This design was run with modified .lib files in place of the original ASAP7 PDK's. Gate delays, capacitances and power were changed (see the excerpt below), so these are not the results of the original ASAP7. The PDK's .lef, .gds and wire RC files are unchanged.

<file path="src/rtl/prbs_sched.sv">
// Strobe scheduler for a pair of I/Q prbs9 generators: it reloads the seeds, then
// issues advance strobes every P cycles, either continuously or for a fixed-length burst.
module prbs_sched #(
    parameter int DIV_W = 4,
    parameter int CNT_W = 16
) (
    input  logic             clk,
    input  logic             rst,
    input  logic             i_start,
    input  logic             i_stop,
    input  logic             i_mode,
    input  logic [DIV_W-1:0] i_os_div,
    input  logic [CNT_W-1:0] i_burst_len,
    output logic             o_prbs_en,
    output logic             o_prbs_reload,
    output logic             o_busy,
    output logic             o_done,
    output logic [CNT_W-1:0] o_sym_count
);

    typedef enum logic [1:0] {
        IDLE,
        LOAD,
        RUN,
        DONE
    } state_t;

    state_t           state;
    state_t           state_nxt;
    logic [DIV_W-1:0] div_q;
    logic [CNT_W-1:0] sym_count;
    logic             cfg_mode;
    logic [DIV_W-1:0] cfg_div;
    logic [CNT_W-1:0] cfg_len;

    logic             strobe;
    logic             last_sym;
    logic             accept_start;
    logic [CNT_W-1:0] sym_count_inc;

    assign sym_count_inc = sym_count + CNT_W'(1);

    // An abort sampled in this cycle suppresses the strobe, so no symbol leaks out.
    assign strobe       = (state == RUN) && (div_q == cfg_div) && !i_stop;
    assign last_sym     = cfg_mode && (sym_count_inc == cfg_len);
    assign accept_start = (state == IDLE) && i_start && !i_stop;

    // NOTE: every variable assigned here gets a default first, so no path can
    // leave it unassigned and infer a latch.
    always_comb begin
        state_nxt = state;
        case (state)
            IDLE: if (accept_start) state_nxt = LOAD;
            LOAD: begin
                if (i_stop)                        state_nxt = IDLE;
                else if (cfg_mode && cfg_len == '0) state_nxt = DONE;
                else                               state_nxt = RUN;
            end
            RUN: begin
                if (i_stop)                 state_nxt = IDLE;
                else if (strobe && last_sym) state_nxt = DONE;
            end
            DONE:    state_nxt = IDLE;
            default: state_nxt = IDLE;
        endcase
    end

    // NOTE: sequential state uses non-blocking assignments so every register
    // samples the pre-edge values regardless of statement order.
    always_ff @(posedge clk or posedge rst) begin
        if (rst) begin
            state     <= IDLE;
            div_q     <= '0;
            sym_count <= '0;
            cfg_mode  <= 1'b0;
            cfg_div   <= '0;
            cfg_len   <= '0;
        end else begin
            state <= state_nxt;
            if (accept_start) begin
                // Config is frozen here; counters clear so LOAD already reports zero.
                cfg_mode  <= i_mode;
                cfg_div   <= i_os_div;
                cfg_len   <= i_burst_len;
                div_q     <= '0;
                sym_count <= '0;
            end else if (state == RUN) begin
                div_q <= (div_q == cfg_div) ? '0 : div_q + DIV_W'(1);
                if (strobe) sym_count <= sym_count_inc;
            end
        end
    end

    assign o_prbs_en     = strobe;
    assign o_prbs_reload = (state == LOAD);
    assign o_busy        = (state != IDLE);
    assign o_done        = (state == DONE);
    assign o_sym_count   = sym_count;

endmodule

</file>
<file path="config.mk">
export PLATFORM = asap7
export DESIGN_NAME = prbs_sched
export DESIGN_NICKNAME = d
export VERILOG_FILES = /design/src/rtl/prbs_sched.sv
export SDC_FILE = /design/constraint.sdc
export NUM_CORES = 1
export LEC_CHECK = 0
export ABC_AREA = 0
export BC_NLDM_LIB_FILES = /design/modified/asap7sc7p5t_AO_RVT_FF_nldm_211120.lib /design/modified/asap7sc7p5t_INVBUF_RVT_FF_nldm_220122.lib /design/modified/asap7sc7p5t_OA_RVT_FF_nldm_211120.lib /design/modified/asap7sc7p5t_SIMPLE_RVT_FF_nldm_211120.lib /design/modified/asap7sc7p5t_SEQ_RVT_FF_nldm_220123.lib
export BUFFER_PORTS_ARGS = -buffer_cell BUFx2_ASAP7_75t_R
export CAP_MARGIN = 20
export CORE_MARGIN = 2.5
export CORE_UTILIZATION = 40
export CORNER = BC
export CTS_CLUSTER_DIAMETER = 15
export DETAILED_ROUTE_END_ITERATION = 7
export HOLD_SLACK_MARGIN = 15.0
export PLACE_DENSITY_LB_ADDON = 0.15
export REMOVE_ABC_BUFFERS = 1
export SYNTH_ARGS = -nofsm -noshare
export SYNTH_HDL_FRONTEND = slang
export SYNTH_SLANG_ARGS = --single-unit
</file>
<file path="constraint.sdc">
# times in ps, capacitances in fF
create_clock -name clk -period 280 [get_ports clk]
set_input_delay 42 -clock clk [delete_from_list [all_inputs] [get_ports clk]]
set_output_delay 42 -clock clk [all_outputs]
set_load 1 [all_outputs]
</file>
<file path="asap7_excerpts/config.mk">
# From asap7/config.mk (excerpt)
# A value set with ?= is a default, which the design's own settings replace.
export DONT_USE_CELLS          = *x1p*_ASAP7* *xp*_ASAP7*
export DONT_USE_CELLS          += SDF* ICG*
export PLACE_DENSITY ?= 0.60
export MIN_ROUTING_LAYER       ?= M2
export MIN_CLK_ROUTING_LAYER   ?= M4
export MAX_ROUTING_LAYER       ?= M7
</file>
<file path="asap7_excerpts/tech.lef">
# From asap7/lef/asap7_tech_1x_201209.lef (excerpt)
LAYER M1
  TYPE ROUTING ;
  DIRECTION VERTICAL ;
  PITCH 0.036 ;
  WIDTH 0.018 ;
END M1
LAYER M2
  TYPE ROUTING ;
  DIRECTION HORIZONTAL ;
  WIDTH 0.018 ;
  PITCH 0.045 0.036 ;
END M2
LAYER M3
  TYPE ROUTING ;
  DIRECTION VERTICAL ;
  PITCH 0.036 ;
  WIDTH 0.018 ;
END M3
LAYER M4
  TYPE ROUTING ;
  DIRECTION HORIZONTAL ;
  PITCH 0.048 ;
  WIDTH 0.024 ;
END M4
LAYER M5
  TYPE ROUTING ;
  DIRECTION VERTICAL ;
  PITCH 0.048 ;
  WIDTH 0.024 ;
END M5
LAYER M6
  TYPE ROUTING ;
  DIRECTION HORIZONTAL ;
  PITCH 0.064 ;
  WIDTH 0.032 ;
END M6
LAYER M7
  TYPE ROUTING ;
  DIRECTION VERTICAL ;
  PITCH 0.064 ;
  WIDTH 0.032 ;
  TYPE ROUTING ;
  DIRECTION VERTICAL ;
END M7
# From asap7/lef/asap7sc7p5t_28_R_1x_220121a.lef (excerpt)
SITE asap7sc7p5t
  CLASS CORE ;
  SIZE 0.054 BY 0.270 ;
END asap7sc7p5t
</file>
<file path="asap7_excerpts/setRC.tcl">
# From asap7/setRC.tcl (excerpt)
# Resistance in kohm and capacitance in fF, per um of wire. Final timing uses extracted values instead.
set_layer_rc -layer M2 -resistance 4.62311E-02 -capacitance 1.84542E-01
set_layer_rc -layer M3 -resistance 3.63251E-02 -capacitance 1.53955E-01
set_layer_rc -layer M4 -resistance 2.03083E-02 -capacitance 1.89434E-01
set_layer_rc -layer M5 -resistance 1.93005E-02 -capacitance 1.71593E-01
set_layer_rc -layer M6 -resistance 1.18619E-02 -capacitance 1.76146E-01
set_layer_rc -layer M7 -resistance 1.25311E-02 -capacitance 1.47030E-01
set_wire_rc -signal -resistance 3.23151E-02 -capacitance 1.73323E-01
set_wire_rc -clock -resistance 5.13971E-02 -capacitance 1.44549E-01
</file>
<file path="asap7_excerpts/modified/cells.lib">
/* modified .lib (not the original values) */
/* An excerpt, not the whole library; the values are the modified ones that the flow read. Cells:
   for some kinds of gate, the type with the most instances after synthesis (run 1). It also covers
   part of the worst setup path after synthesis (run 1). Delay tables are given for some arcs of
   that path, cut to the rows and columns near its slews and loads. Where several tables fit an
   arc's edges, the slowest sets its delay; tables that set no delay on this path are left out.
   Further tables are examples, with their first few index points only. Units and nominal
   conditions, the same in each file, are given once. Everything else is left out. */
/* /design/modified/asap7sc7p5t_AO_RVT_FF_nldm_211120.lib (modified) */
library (asap7sc7p5t_AO_RVT_FF_nldm_211120) {
  delay_model : table_lookup;
  capacitive_load_unit (1,ff);
  leakage_power_unit : "1pW";
  time_unit : "1ps";
  voltage_unit : "1V";
  nom_voltage : 0.77;
  lu_table_template (delay_template_7x7_x1) {
    variable_1 : input_net_transition;
    variable_2 : total_output_net_capacitance;
  }
  cell (AO21x1_ASAP7_75t_R) {
    area : 0.08748;
    leakage_power () {
      value : 31.9859;
    }
    pin (Y) {
      direction : output;
      function : "(A1 * A2) + (B)";
      max_capacitance : 46.08;
      timing () {
        related_pin : "A1";
        timing_sense : positive_unate;
        timing_type : combinational;
        cell_rise (delay_template_7x7_x1) {
          index_1 ("5, 10, 20");
          index_2 ("0.72, 1.44, 2.88");
          values ( \
            "8.61385, 10.2029, 13.0492", \
            "9.22719, 10.8188, 13.6613", \
            "10.2427, 11.8635, 14.7362" \
          );
        }
      }
    }
    pin (A1) {
      direction : input;
      capacitance : 0.558007;
      rise_capacitance : 0.558007;
      fall_capacitance : 0.550437;
    }
    pin (A2) {
      direction : input;
      capacitance : 0.570756;
      rise_capacitance : 0.570756;
      fall_capacitance : 0.570601;
    }
    pin (B) {
      direction : input;
      capacitance : 0.571017;
      rise_capacitance : 0.564136;
      fall_capacitance : 0.571017;
    }
  }
}
/* /design/modified/asap7sc7p5t_INVBUF_RVT_FF_nldm_220122.lib (modified) */
library (asap7sc7p5t_INVBUF_RVT_FF_nldm_211120) {
  lu_table_template (delay_template_7x7_x1) {
    variable_1 : input_net_transition;
    variable_2 : total_output_net_capacitance;
  }
  cell (BUFx2_ASAP7_75t_R) {
    area : 0.0729;
    leakage_power () {
      value : 38.2706;
    }
    pin (Y) {
      direction : output;
      function : "A";
      max_capacitance : 92.16;
    }
    pin (A) {
      direction : input;
      capacitance : 0.623205;
      rise_capacitance : 0.623205;
      fall_capacitance : 0.622842;
    }
  }
  cell (BUFx3_ASAP7_75t_R) {
    area : 0.08748;
    pin (Y) {
      direction : output;
      function : "A";
      max_capacitance : 92.16;
      timing () {
        related_pin : "A";
        timing_sense : positive_unate;
        timing_type : combinational;
        cell_fall (delay_template_7x7_x1) {
          index_1 ("5, 10, 20");
          index_2 ("2.88, 5.76");
          values ( \
            "9.9257, 11.8815", \
            "11.0886, 13.0395", \
            "13.3065, 15.2611" \
          );
        }
      }
    }
    pin (A) {
      direction : input;
      capacitance : 0.748994;
      rise_capacitance : 0.748835;
      fall_capacitance : 0.748994;
    }
  }
  cell (INVx1_ASAP7_75t_R) {
    area : 0.04374;
    leakage_power () {
      value : 16.6343;
    }
    pin (Y) {
      direction : output;
      function : "!A";
      max_capacitance : 46.08;
      timing () {
        related_pin : "A";
        timing_sense : negative_unate;
        timing_type : combinational;
        cell_rise (delay_template_7x7_x1) {
          index_1 ("5, 10, 20");
          index_2 ("0.72, 1.44");
          values ( \
            "4.73622, 6.5371", \
            "6.08402, 8.07062", \
            "7.99143, 10.6302" \
          );
        }
      }
    }
    pin (A) {
      direction : input;
      capacitance : 0.526461;
      rise_capacitance : 0.526432;
      fall_capacitance : 0.526461;
    }
  }
}
/* /design/modified/asap7sc7p5t_OA_RVT_FF_nldm_211120.lib (modified) */
library (asap7sc7p5t_OA_RVT_FF_nldm_211120) {
  lu_table_template (delay_template_7x7_x1) {
    variable_1 : input_net_transition;
    variable_2 : total_output_net_capacitance;
  }
  power_lut_template (power_template_7x7_x1) {
    variable_1 : input_transition_time;
    variable_2 : total_output_net_capacitance;
  }
  cell (OA21x2_ASAP7_75t_R) {
    area : 0.10206;
    leakage_power () {
      value : 68.6679;
    }
    pin (Y) {
      direction : output;
      function : "(A1 * B) + (A2 * B)";
      max_capacitance : 92.16;
      timing () {
        related_pin : "B";
        timing_sense : positive_unate;
        timing_type : combinational;
        when : "(A1 * !A2)";
        cell_rise (delay_template_7x7_x1) {
          index_1 ("5, 10");
          index_2 ("1.44, 2.88");
          values ( \
            "15.8962, 18.3961", \
            "16.7959, 19.2942" \
          );
        }
      }
      internal_power () {
        related_pin : "B";
        when : "(!A1 * A2)";
        rise_power (power_template_7x7_x1) {
          index_1 ("5, 10");
          index_2 ("1.44, 2.88, 5.76");
          values ( \
            "0.249843, 0.261405, 0.274289", \
            "0.243054, 0.253849, 0.267418" \
          );
        }
      }
    }
    pin (A1) {
      direction : input;
      capacitance : 0.649275;
      rise_capacitance : 0.640626;
      fall_capacitance : 0.649275;
    }
    pin (A2) {
      direction : input;
      capacitance : 0.680915;
      rise_capacitance : 0.680915;
      fall_capacitance : 0.680842;
    }
    pin (B) {
      direction : input;
      capacitance : 0.668137;
      rise_capacitance : 0.668137;
      fall_capacitance : 0.660715;
    }
  }
}
/* /design/modified/asap7sc7p5t_SIMPLE_RVT_FF_nldm_211120.lib (modified) */
library (asap7sc7p5t_SIMPLE_RVT_FF_nldm_250407) {
  lu_table_template (delay_template_7x7) {
    variable_1 : input_net_transition;
    variable_2 : total_output_net_capacitance;
  }
  power_lut_template (power_template_7x7) {
    variable_1 : input_transition_time;
    variable_2 : total_output_net_capacitance;
  }
  cell (AND2x2_ASAP7_75t_R) {
    area : 0.08748;
    cell_leakage_power : 47.5225;
    leakage_power () {
      value : 47.5225;
    }
    pin (Y) {
      direction : output;
      function : "(A * B)";
      max_capacitance : 92.16;
      timing () {
        related_pin : "A";
        timing_sense : positive_unate;
        timing_type : combinational;
        cell_rise (delay_template_7x7) {
          index_1 ("5, 10");
          index_2 ("1.44, 2.88, 5.76");
          values ( \
            "9.82207, 11.5039, 14.4051", \
            "10.4777, 12.1579, 15.0552" \
          );
        }
      }
    }
    pin (A) {
      direction : input;
      capacitance : 0.429801;
      rise_capacitance : 0.429801;
      fall_capacitance : 0.421219;
    }
    pin (B) {
      direction : input;
      capacitance : 0.438528;
      rise_capacitance : 0.437866;
      fall_capacitance : 0.438528;
    }
  }
  cell (MAJx2_ASAP7_75t_R) {
    area : 0.13122;
    cell_leakage_power : 84.7251;
    leakage_power () {
      value : 84.7251;
    }
    pin (Y) {
      direction : output;
      function : "(A * B) + (A * C) + (B * C)";
      max_capacitance : 92.16;
      timing () {
        related_pin : "A";
        timing_sense : positive_unate;
        timing_type : combinational;
        cell_rise (delay_template_7x7) {
          index_1 ("5, 10, 20");
          index_2 ("1.44, 2.88");
          values ( \
            "15.0712, 17.4029", \
            "16.3811, 18.7092", \
            "18.9722, 21.2934" \
          );
        }
      }
    }
    pin (A) {
      direction : input;
      capacitance : 0.627085;
      rise_capacitance : 0.627085;
      fall_capacitance : 0.626794;
    }
    pin (B) {
      direction : input;
      capacitance : 1.18816;
      rise_capacitance : 1.17767;
      fall_capacitance : 1.18816;
    }
    pin (C) {
      direction : input;
      capacitance : 1.02321;
      rise_capacitance : 1.02078;
      fall_capacitance : 1.02321;
    }
  }
  cell (NAND2x1_ASAP7_75t_R) {
    area : 0.08748;
    cell_leakage_power : 35.7812;
    leakage_power () {
      value : 35.7812;
    }
    pin (Y) {
      direction : output;
      function : "(!A) + (!B)";
      max_capacitance : 46.08;
      timing () {
        related_pin : "A";
        timing_sense : negative_unate;
        timing_type : combinational;
        cell_rise (delay_template_7x7) {
          index_1 ("5, 10, 20");
          index_2 ("0.72, 1.44");
          values ( \
            "6.20395, 7.80576", \
            "7.51518, 9.12656", \
            "9.83544, 11.7527" \
          );
        }
      }
    }
    pin (A) {
      direction : input;
      capacitance : 1.12214;
      rise_capacitance : 1.12214;
      fall_capacitance : 1.08712;
    }
    pin (B) {
      direction : input;
      capacitance : 1.12377;
      rise_capacitance : 1.1221;
      fall_capacitance : 1.12377;
    }
  }
  cell (NOR2x1_ASAP7_75t_R) {
    area : 0.08748;
    cell_leakage_power : 35.7809;
    leakage_power () {
      value : 35.7809;
    }
    pin (Y) {
      direction : output;
      function : "(!A * !B)";
      max_capacitance : 46.08;
      timing () {
        related_pin : "A";
        timing_sense : negative_unate;
        timing_type : combinational;
        cell_rise (delay_template_7x7) {
          index_1 ("5, 10, 20");
          index_2 ("0.72, 1.44");
          values ( \
            "4.73646, 6.05516", \
            "5.58723, 6.94802", \
            "6.68329, 8.30574" \
          );
        }
      }
    }
    pin (A) {
      direction : input;
      capacitance : 0.871552;
      rise_capacitance : 0.8422;
      fall_capacitance : 0.871552;
    }
    pin (B) {
      direction : input;
      capacitance : 0.883352;
      rise_capacitance : 0.883352;
      fall_capacitance : 0.881784;
    }
  }
  cell (OR3x1_ASAP7_75t_R) {
    area : 0.08748;
    cell_leakage_power : 47.3244;
    leakage_power () {
      value : 47.3244;
    }
    pin (Y) {
      direction : output;
      function : "(A) + (B) + (C)";
      max_capacitance : 46.08;
    }
    pin (A) {
      direction : input;
      capacitance : 0.568715;
      rise_capacitance : 0.568715;
      fall_capacitance : 0.567646;
    }
    pin (B) {
      direction : input;
      capacitance : 0.533473;
      rise_capacitance : 0.52327;
      fall_capacitance : 0.533473;
    }
    pin (C) {
      direction : input;
      capacitance : 0.562253;
      rise_capacitance : 0.550852;
      fall_capacitance : 0.562253;
    }
  }
  cell (OR4x1_ASAP7_75t_R) {
    area : 0.10206;
    pin (Y) {
      direction : output;
      function : "(A) + (B) + (C) + (D)";
      max_capacitance : 46.08;
      timing () {
        related_pin : "B";
        timing_sense : positive_unate;
        timing_type : combinational;
        cell_fall (delay_template_7x7) {
          index_1 ("10, 20, 40, 80");
          index_2 ("0.72, 1.44, 2.88");
          values ( \
            "20.2424, 22.6003, 26.4551", \
            "21.9975, 24.3495, 28.2061", \
            "25.1544, 27.5979, 31.5129", \
            "30.1393, 32.6325, 36.6453" \
          );
        }
      }
    }
    pin (A) {
      direction : input;
      capacitance : 0.571529;
      rise_capacitance : 0.571529;
      fall_capacitance : 0.570181;
    }
    pin (B) {
      direction : input;
      capacitance : 0.533871;
      rise_capacitance : 0.523865;
      fall_capacitance : 0.533871;
    }
    pin (C) {
      direction : input;
      capacitance : 0.532731;
      rise_capacitance : 0.521709;
      fall_capacitance : 0.532731;
    }
    pin (D) {
      direction : input;
      capacitance : 0.548485;
      rise_capacitance : 0.536503;
      fall_capacitance : 0.548485;
    }
  }
  cell (TIEHIx1_ASAP7_75t_R) {
    area : 0.04374;
    cell_leakage_power : 0.536205;
    leakage_power () {
      value : 0.536205;
    }
    pin (H) {
      direction : output;
      function : "1";
    }
  }
  cell (XNOR2x1_ASAP7_75t_R) {
    area : 0.17496;
    pin (Y) {
      direction : output;
      function : "(A * B) + (!A * !B)";
      max_capacitance : 46.08;
      timing () {
        related_pin : "A";
        timing_sense : non_unate;
        timing_type : combinational;
        cell_rise (delay_template_7x7) {
          index_1 ("5, 10, 20, 40");
          index_2 ("0.72, 1.44");
          values ( \
            "5.33765, 6.76388", \
            "6.46672, 7.86607", \
            "8.24947, 9.98424", \
            "10.7132, 12.9504" \
          );
        }
      }
    }
    pin (A) {
      direction : input;
      capacitance : 1.86615;
      rise_capacitance : 1.8166;
      fall_capacitance : 1.86615;
    }
    pin (B) {
      direction : input;
      capacitance : 1.88616;
      rise_capacitance : 1.87029;
      fall_capacitance : 1.88616;
    }
  }
  cell (XNOR2x2_ASAP7_75t_R) {
    area : 0.16038;
    cell_leakage_power : 66.377;
    leakage_power () {
      value : 66.377;
    }
    pin (Y) {
      direction : output;
      function : "(A * B) + (!A * !B)";
      max_capacitance : 92.16;
      internal_power () {
        related_pin : "B";
        rise_power (power_template_7x7) {
          index_1 ("5, 10, 20");
          index_2 ("1.44, 2.88");
          values ( \
            "2.34471, 2.38171", \
            "2.32231, 2.35709", \
            "2.30873, 2.34421" \
          );
        }
      }
    }
    pin (A) {
      direction : input;
      capacitance : 1.20129;
      rise_capacitance : 1.19417;
      fall_capacitance : 1.20129;
    }
    pin (B) {
      direction : input;
      capacitance : 1.12592;
      rise_capacitance : 1.12592;
      fall_capacitance : 1.01922;
    }
  }
}
/* /design/modified/asap7sc7p5t_SEQ_RVT_FF_nldm_220123.lib (modified) */
library (asap7sc7p5t_SEQ_RVT_FF_nldm_220123) {
  lu_table_template (delay_template_7x7) {
    variable_1 : input_net_transition;
    variable_2 : total_output_net_capacitance;
  }
  power_lut_template (passive_power_template_7x1) {
    variable_1 : input_transition_time;
  }
  cell (DFFASRHQNx1_ASAP7_75t_R) {
    area : 0.37908;
    leakage_power () {
      value : 118.216;
    }
    pin (QN) {
      direction : output;
      function : "IQN";
      max_capacitance : 46.08;
      timing () {
        related_pin : "CLK";
        timing_sense : non_unate;
        timing_type : rising_edge;
        cell_fall (delay_template_7x7) {
          index_1 ("5, 10, 20");
          index_2 ("2.88, 5.76");
          values ( \
            "37.8728, 45.6758", \
            "39.1185, 46.9192", \
            "41.3903, 49.1913" \
          );
        }
      }
    }
    pin (CLK) {
      direction : input;
      capacitance : 0.568562;
      rise_capacitance : 0.568562;
      fall_capacitance : 0.568343;
      internal_power () {
        when : "(!D * !RESETN * !SETN * !QN)";
        rise_power (passive_power_template_7x1) {
          index_1 ("5, 10");
          values ( \
            "0.431505, 0.425261" \
          );
        }
      }
    }
    pin (D) {
      direction : input;
      capacitance : 0.704475;
      rise_capacitance : 0.704475;
      fall_capacitance : 0.701177;
    }
    pin (RESETN) {
      direction : input;
      capacitance : 0.907287;
      rise_capacitance : 0.907287;
      fall_capacitance : 0.904342;
    }
    pin (SETN) {
      direction : input;
      capacitance : 1.31584;
      rise_capacitance : 1.31318;
      fall_capacitance : 1.31584;
    }
    ff (IQN,IQNN) {
      clear : "!SETN";
      clocked_on : "CLK";
      next_state : "!D";
      preset : "!RESETN";
    }
  }
}
</file>
The following results are with the modified .lib, not the original.
### The excerpt's cells in the synthesized netlist (run 1)

Cells by type
* DFFASRHQNx1: number 43, area of all instances 16.300 um2
* OA21x2: number 30, area of all instances 3.062 um2
* NAND2x1: number 28, area of all instances 2.449 um2
* INVx1: number 26, area of all instances 1.137 um2
* XNOR2x2: number 22, area of all instances 3.528 um2
* OR3x1: number 17, area of all instances 1.487 um2
* AO21x1: number 15, area of all instances 1.312 um2
* OR4x1: number 10, area of all instances 1.021 um2
* BUFx2: number 10, area of all instances 0.729 um2
* AND2x2: number 9, area of all instances 0.787 um2
* NOR2x1: number 8, area of all instances 0.700 um2
* BUFx3: number 3, area of all instances 0.262 um2
* XNOR2x1: number 1, area of all instances 0.175 um2
* MAJx2: number 1, area of all instances 0.131 um2
* TIEHIx1: number 1, area of all instances 0.044 um2
* types not in the excerpt (15): number 52, area of all instances 6.007 um2
* total: number 276, area of all instances 39.133 um2

### Worst setup path after synthesis (run 1), arc by arc

OpenSTA, ideal clock, no wires.

* kind: reg-to-reg
* clock arrival at the launching flip-flop: 0.0 ps

Arcs
* DFFASRHQNx1: timing arc CLK -> QN, edges rise -> fall, input transition 0.0 ps, output load 3.82 fF, cell delay 39.2 ps, output arrival 39.2 ps
* OR4x1: timing arc B -> Y, edges fall -> fall, input transition 25.3 ps, output load 0.75 fF, cell delay 22.9 ps, output arrival 62.1 ps
* BUFx3: timing arc A -> Y, edges fall -> fall, input transition 8.4 ps, output load 5.08 fF, cell delay 12.2 ps, output arrival 74.3 ps
* OR4x1: timing arc C -> Y, edges fall -> fall, input transition 8.4 ps, output load 0.75 fF, cell delay 21.1 ps, output arrival 95.4 ps
* BUFx3: timing arc A -> Y, edges fall -> fall, input transition 8.4 ps, output load 4.94 fF, cell delay 12.1 ps, output arrival 107.5 ps
* OR3x2: timing arc C -> Y, edges fall -> fall, input transition 8.3 ps, output load 3.57 fF, cell delay 23.8 ps, output arrival 131.4 ps
* XNOR2x1: timing arc A -> Y, edges fall -> rise, input transition 13.0 ps, output load 0.68 fF, cell delay 6.9 ps, output arrival 138.3 ps
* OA22x2: timing arc A2 -> Y, edges rise -> rise, input transition 8.5 ps, output load 0.67 fF, cell delay 15.5 ps, output arrival 153.8 ps
* OA21x2: timing arc B -> Y, edges rise -> rise, input transition 6.4 ps, output load 0.70 fF, cell delay 14.9 ps, output arrival 168.7 ps

* arrival time: 168.7 ps
* required time: 268.1 ps
* slack: 99.5 ps

The following results are with the modified .lib, not the original.
==> run_results.csv, run 1 <==
group,metric,value,unit
outcome,outcome,"completed",
synth,yosys.area.top_type,"DFFASRHQNx1",
route,dr.first_iter.drc_count,92,
timing,rsz0062_at_grt,"false",
critical_path,critPathMaxFanout,13,
route,antenna_left,0,
place,place_congestion,0.554,
critical_path,crit_end,"o_prbs_en",
synth,syn_area_per_cell,0.142,um2
floorplanning,die_w,14.9,um
pwr,power,0.820,mW
route,finalWirelength,806,um
clock_tree,clock_latency,31,ps
clock_tree,cts_num_sinks,43,
finish,fin_cells,429,
synth,synth_top_cell_area_share,0.417,
route,dr.pass1.iters,2,
finish,fillers,511,
floorplanning,fp.dieH,14.9,um
pwr,ir_drop,3920,uV
place,numPlacedInstances,421,
floorplanning,dieArea,222,um2
synth,syn_area,39.1,um2
critical_path,worst_setup_path_end_kind,"primary output",
pwr,power.density,17800,nW/um2
synth,ys_types,30,
finish,utilization,0.495,
clock_tree,cts_resized,0,
synth,synthTopCellsByArea,"DFFASRHQNx1 (42%), XNOR2x2 (9.0%), OA21x2 (7.8%), NAND2x1 (6.3%), OR3x1 (3.8%)",
finish,drive_above_1_share,0.362,
critical_path,path_class,"register to primary output",
critical_path,start_kind,"register",
finish,syn_to_final_growth,17.6,%
critical_path,required,238,ps
timing,hold_viol_final,0,
grt,grt_pass1_wl,1280,um
timing,max_freq,3950,MHz
clock_tree,cts_setup_buffers,0,
synth,ys_seq_elements,43,
critical_path,rr_startpoint,"o_sym_count[0]",
clock_tree,root_buffer,"BUFx2",
synth,yosysWarningCount,1,
timing,tightest_slew,84.8,ps
timing,fin_skew,3.83,ps
place,dp_hpwl,626,um
floorplanning,core_area,92.9,um2
route,viasPerCell,6.31,
clock_tree,cts.clk_slew.worst_paths,26,ps
floorplanning,initial_core_util,0.421,
timing,slew_violations,0,
pwr,p_leak,12.5,nW
worst_hold_path,hold_path_class,"primary input to register",
critical_path,r2r-end,"state[0]",
grt,grt_pass1_vias,2486,
place,port_buffers,44,
clock_tree,cts_tree,"done",
grt,overflow,0,
critical_path,cp_data_arrival_time,211,ps
place,dp_slack,64.3,ps
clock_tree,clk_path_buf_depth,2,
job,maxCapViolCount,0,
synth,syn_inst,276,
route,wl_per_cell,1.88,um
finish,num_antenna_cells,0,
timing,timing.hold.ws,21.5,ps
clock_tree,ctsHtreeMaxLevel,2,
route,drcViolationCount,0,
clock_tree,cts_hold_buf,0,
critical_path,r2r_slack,64,ps
timing,relSlewSlack,0.735,
timing,setup_tns,0,ps
finish,final_nets,383,
timing,min_period,253,ps
critical_path,reg2reg_depth,6,
critical_path,crit_start,"div_q[0]",
route,num_vias,2707,
floorplanning,num_rows,35,
place,dpl_cell_area,45.4,um2
timing,timing.final.ws_setup,26.9,ps
floorplanning,io_pins,45,
grt,track_usage,0.0437,
timing,post-route-period-util,0.904,
timing,setup-violations-final,0,
clock_tree,cts_buffers,5,
grt,grt_max_degree,48,
synth,ys_seq_area_frac,0.417,
finish,post-route-cell-area,46.0,um2
-- per-layer routing --
metal	global-route usage	vias to the layer above	routed length, um
M1	-	1056	-
M2	0.0995	1502	332
M3	0.0774	125	360
M4	0.0226	24	83
M5	0.0153	0	29
M6	0	0	0
M7	0	-	0
-- where the power goes --
part | internal (mW) | switching (mW)
Combinational | 0.241 | 0.0863
Sequential | 0.305 | 0.0593
Clock | 0.0405 | 0.0878
Total | 0.587 | 0.233
-- cells by family (layout without fill, tap and decap cells) --
| kind of cell | count (synthesis) | count (layout) | synth area share |
|---|---|---|---|
| AO/OA/AOI/OAI | 62 | 62 | 0.164 |
| XOR/XNOR | 30 | 30 | 0.123 |
| adder cells (fa/ha/maj) | 1 | 1 | 0.00335 |
| buffers and inverters | 40 | 81 | 0.0581 |
| flip-flops | 43 | 43 | 0.417 |
| other | 1 | 43 | 0.00112 |
| AND/OR/NAND/NOR | 99 | 99 | 0.233 |
-- area by class of cell --
cell class              count  area (um2)  area share
clock buffers               5       0.365     0.00792
flip-flops and latches     43        16.3       0.354
tie cells                  43        1.88      0.0409
inverters                  26        1.14      0.0247
multi-input cells         192        20.5       0.446
clock inverters             3       0.248     0.00539
repair buffers             47        3.53      0.0767
well taps                  70        2.04      0.0444
-- synth_stat cells --
cell type,count
AND2x2,9
AND3x1,8
AND4x1,7
AND5x1,6
AO21x1,15
AO22x1,1
AO32x1,1
AOI21x1,2
BUFx2,10
BUFx3,3
BUFx6f,1
DFFASRHQNx1,43
INVx1,26
MAJx2,1
NAND2x1,28
NOR2x1,8
OA211x2,1
OA21x2,30
OA22x2,1
OAI21x1,10
OAI22x1,1
OR2x2,4
OR3x1,17
OR3x2,1
OR4x1,10
OR5x1,1
TIEHIx1,1
XNOR2x1,1
XNOR2x2,22
XOR2x2,7
-- worst max-delay path: stages, from the launching register on --
cell and delay [ps]:
DFFASRHQNx1 48, XOR2x2 18, OR4x1 26, OR2x2 27, INVx1 28, BUFx3 18, BUFx2 11
-- worst min path at each step --
stage	from	depth (start not counted)	slack, ps	endpoint
4_1_cts	i_os_div[2]	2	21	cfg_div[2]
2_1_floorplan	o_sym_count[7]	1	35	o_sym_count[7]
6_report	i_burst_len[8]	2	21	cfg_len[8]
3_3_place_gp	o_sym_count[7]	1	38	o_sym_count[7]
3_5_place_dp	o_sym_count[7]	1	39	o_sym_count[7]
5_1_grt	i_os_div[3]	2	20	cfg_div[3]
-- layout by cell type (no fill, tap or decap), drive strengths merged, types with 9 or more instances in the layout --
master      n
AO21       15
OR4        10
XNOR2      23
NAND2      28
INV        29
OA21       30
DFFASRHQN  43
TIEHI      43
BUF        52
AND2        9
OAI21      10
OR3        18
-- registers in the layout, summed over array words and instances (netlist names) --
signal / flops
cfg_mode: 1
o_sym_count: 16
cfg_div: 4
state: 2
div_q: 4
cfg_len: 16
Note: power is estimated with default switching activity, not from simulation.
==> run 2: changes to the inputs <==
- RECOVER_POWER: unset -> 25
The following results are with the modified .lib, not the original.
==> run_results.csv, run 2 (same netlist as run 1, synthesis figures left out) <==
group,metric,value,unit
outcome,outcome,"completed",
finish,mostFrequentLayoutCells,"BUFx2 (50), DFFASRHQNx1 (43), TIEHIx1 (43)",
job,maxCapViolCount,0,
finish,num_antenna_cells,0,
route,dr.first_iter.drc_count,101,
critical_path,path_class,"register to primary output",
route,wl_per_cell,1.88,um
route,num_vias,2714,
pwr,p_leak,12.5,nW
worst_hold_path,hold_path_class,"primary input to register",
floorplanning,num_rows,35,
timing,tightest_slew,118,ps
critical_path,worst_setup_path_end_kind,"primary output",
clock_tree,cts_buffers,5,
floorplanning,io_pins,45,
grt,grt_pass1_vias,2486,
finish,post-route-cell-area,46.0,um2
finish,regArea,16.3,um2
timing,slew_violations,0,
clock_tree,cts_setup_buffers,0,
floorplanning,die_w,14.9,um
grt,grt_pass1_wl,1280,um
finish,syn_to_final_growth,17.5,%
floorplanning,dieArea,222,um2
route,drcViolationCount,0,
critical_path,start_kind,"register",
clock_tree,cts_hold_buf,0,
place,port_buffers,44,
clock_tree,cts_resized,0,
timing,relSlewSlack,0.632,
finish,multiInputGateArea,20.5,um2
finish,utilization,0.495,
timing,post-route-period-util,0.905,
floorplanning,core_area,92.9,um2
clock_tree,cts_tree,"done",
timing,min_period,254,ps
place,dpl_cell_area,45.4,um2
clock_tree,cts_num_sinks,43,
timing,fin_skew,3.79,ps
route,finalWirelength,805,um
clock_tree,cts.clk_slew.worst_paths,26,ps
finish,fin_cells,429,
floorplanning,fp.dieH,14.9,um
place,numPlacedInstances,421,
clock_tree,clock_latency,31,ps
route,viasPerCell,6.33,
clock_tree,root_buffer,"BUFx2",
route,dr.pass1.iters,2,
clock_tree,clk_path_buf_depth,2,
critical_path,required,238,ps
clock_tree,ctsHtreeMaxLevel,2,
critical_path,critPathMaxFanout,13,
finish,final_nets,383,
grt,grt_max_degree,48,
finish,final_common_cell,"BUFx2",
route,antenna_left,0,
timing,hold_viol_final,0,
critical_path,cp_data_arrival_time,212,ps
timing,timing.hold.ws,21.5,ps
place,dp_hpwl,626,um
timing,setup_tns,0,ps
timing,max_freq,3940,MHz
timing,rsz0062_at_grt,"false",
timing,setup-violations-final,0,
finish,drive_above_1_share,0.362,
place,place_congestion,0.554,
grt,track_usage,0.0437,
grt,overflow,0,
floorplanning,initial_core_util,0.421,
pwr,power.density,17800,nW/um2
finish,fillers,512,
pwr,ir_drop,3910,uV
run 2: cell count changes in the layout (fill, tap and decap cells not counted):
cell | previous run | this run
BUFx3 | 2 | 1
BUFx2 | 49 | 50
run 2: final cells by class:
| type | count | area share |
|---|---|---|
| inverters | 26 | 0.0247 |
| well taps | 70 | 0.0444 |
| flip-flops and latches | 43 | 0.354 |
| clock buffers | 5 | 0.00792 |
| multi-input cells | 192 | 0.446 |
| repair buffers | 47 | 0.0764 |
| clock inverters | 3 | 0.00539 |
| tie cells | 43 | 0.0409 |
run 2: worst max-delay path, cell delays in order, from the launching register on:
cell and delay, ps:
DFFASRHQNx1 48, XOR2x2 18, OR4x1 27, OR2x2 27, INVx1 27, BUFx3 18
BUFx2 11
run 2: worst paths after layout:
check	cells after the start	startpoint	slack, ps	to
min in group asynchronous	3	rst	42	cfg_len[15]
max	6	div_q[0]	26	o_prbs_en
min reg2reg	1	o_sym_count[7]	39	o_sym_count[7]
max reg2reg	6	o_sym_count[0]	64	state[0]
max in group asynchronous	3	rst	211	o_sym_count[10]
min	2	i_burst_len[8]	22	cfg_len[8]
run 2: per-layer routing:
| layer | up-vias | wire length, um | global-route usage |
|---|---|---|---|
| M3 | 132 | 360 | 0.0774 |
| M7 | - | 0 | 0 |
| M1 | 1056 | - | - |
| M6 | 0 | 0 | 0 |
| M4 | 21 | 85 | 0.0226 |
| M2 | 1505 | 330 | 0.0995 |
| M5 | 0 | 29 | 0.0153 |
run 2: metrics by stage:
stage          worst slack [ps]  power, mW
3_3_place_gp               69.3      0.699
6_report                   26.5      0.820
5_1_grt                    18.9      0.846
2_1_floorplan              42.1      0.660
4_1_cts                    27.7      0.826
3_5_place_dp               64.3      0.700
run 2: report_power, final:
part           leakage [nW]  switching, mW  internal [mW]
Sequential             3.01         0.0593          0.305
Combinational          9.32         0.0863          0.241
Clock                 0.187         0.0880         0.0405
==> run 3: changes to the inputs <==
- GPL_TIMING_DRIVEN: unset -> 0
- clock period: 280 -> 323 ps (I/O delays scaled with it)
The following results are with the modified .lib, not the original.
==> run_results.csv, run 3 (same netlist as run 1, synthesis figures left out) <==
group,metric,value,unit
critical_path,critPathTopFamily,"buffers and inverters",
timing,setup-violations-final,0,
place,port_buffers,44,
timing,timing.final.ws_setup,58.0,ps
floorplanning,initial_core_util,0.421,
clock_tree,cts_num_sinks,43,
pwr,ir_drop,3370,uV
timing,hold_viol_final,0,
clock_tree,cts_setup_buffers,0,
pwr,power,0.704,mW
critical_path,critPathMaxFanout,18,
outcome,outcome,"completed",
route,viasPerCell,6.42,
place,dp_slack,88.7,ps
timing,fin_skew,2.95,ps
floorplanning,num_rows,35,
grt,grt_pass1_wl,1280,um
route,drcViolationCount,0,
clock_tree,clk_path_buf_depth,2,
pwr,p_leak,12.6,nW
route,dr.pass1.iters,3,
timing,min_period,265,ps
critical_path,cp_slowest_cell,"DFFASRHQNx1",
route,num_vias,2748,
finish,num_antenna_cells,0,
grt,track_usage,0.0435,
critical_path,worst-path-buf-inv,2,
timing,setup_tns,0,ps
worst_hold_path,hold_path_class,"primary input to async pin",
timing,timing.hold.ws,14.8,ps
finish,syn_to_final_growth,17.7,%
critical_path,path_class,"register to primary output",
clock_tree,root_buffer,"BUFx2",
grt,grt_pass1_vias,2444,
timing,slew_violations,0,
clock_tree,clock_latency,29,ps
finish,drive_above_1_share,0.360,
route,dr.first_iter.drc_count,60,
critical_path,start_kind,"register",
floorplanning,die_w,14.9,um
floorplanning,io_pins,45,
timing,tightest_slew,125,ps
floorplanning,dieArea,222,um2
timing,post-route-period-util,0.821,
timing,rsz0062_at_grt,"false",
floorplanning,core_area,92.9,um2
timing,max_freq,3770,MHz
clock_tree,cts_resized,0,
critical_path,cp_data_arrival_time,217,ps
clock_tree,cts.clk_slew.worst_paths,22,ps
critical_path,path_cells,"XOR2x2 > OR4x1 > OR2x2 > INVx1 > BUFx2",
clock_tree,cts_buffers,5,
timing,relSlewSlack,0.610,
finish,mostFrequentLayoutCells,"BUFx2 (51), DFFASRHQNx1 (43), TIEHIx1 (43)",
critical_path,cpPeakStageDelay,47,ps
job,maxCapViolCount,0,
grt,overflow,0,
critical_path,worst_setup_path_end_kind,"primary output",
floorplanning,fp.dieH,14.9,um
route,antenna_left,0,
pwr,power.density,15300,nW/um2
place,dp_hpwl,614,um
finish,final_nets,383,
place,place_congestion,0.550,
route,finalWirelength,803,um
clock_tree,ctsHtreeMaxLevel,2,
finish,final_common_cell,"BUFx2",
clock_tree,cts_tree,"done",
critical_path,required,275,ps
route,wl_per_cell,1.88,um
grt,grt_max_degree,27,
clock_tree,cts_hold_buf,0,
## run 3: path summary, 6_finish.rpt
kind | start | endpoint | slack (ps) | cells after the start
max | div_q[0] | o_prbs_en | 58 | 5
min | rst | cfg_len[15] | 15 | 2
max reg2reg | div_q[0] | state[0] | 86 | 7
min reg2reg | o_sym_count[7] | o_sym_count[7] | 38 | 1
max in group asynchronous | rst | o_sym_count[8] | 264 | 3
min in group clk | i_burst_len[7] | cfg_len[7] | 30 | 2
## run 3: area by class of cell
cell class / count / area [um2]
multi-input cells: 192 / 20.5
clock buffers: 5 / 0.365
inverters: 26 / 1.14
clock inverters: 2 / 0.146
flip-flops and latches: 43 / 16.3
tie cells: 43 / 1.88
repair buffers: 47 / 3.67
well taps: 70 / 2.04
fillers: 532 / 46.8
## run 3: power by group
group,internal (mW),total (mW),switching (mW)
combinational,0.211,0.285,0.0741
clock,0.0308,0.102,0.0714
sequential,0.265,0.317,0.0520
total,0.506,0.704,0.198
## run 3: layer usage
layer / global-route usage / routed length, um / vias up
M1: - / - / 1054
M2: 0.100 / 339 / 1540
M3: 0.0768 / 359 / 129
M4: 0.0222 / 75 / 25
M5: 0.0142 / 28 / 0
M6: 0 / 0 / 0
M7: 0 / 0 / -
## run 3: per-stage QoR
step | cell area [um2] | util | instances
6_report | 46.1 | 0.496 | 428
5_1_grt | 46.1 | 0.496 | 428
4_1_cts | 46.4 | 0.500 | 428
3_5_place_dp | 45.9 | 0.495 | 421
3_3_place_gp | 45.1 | 0.485 | 418
2_1_floorplan | 39.8 | - | 304
## run 3: worst reg2reg max path, stage delays in order (launching register included)
cell and delay (ps):
DFFASRHQNx1 47, XOR2x2 19, OR4x1 27, OR2x2 28, INVx1 43, AND4x1 27
AND5x1 20, OA21x2 15
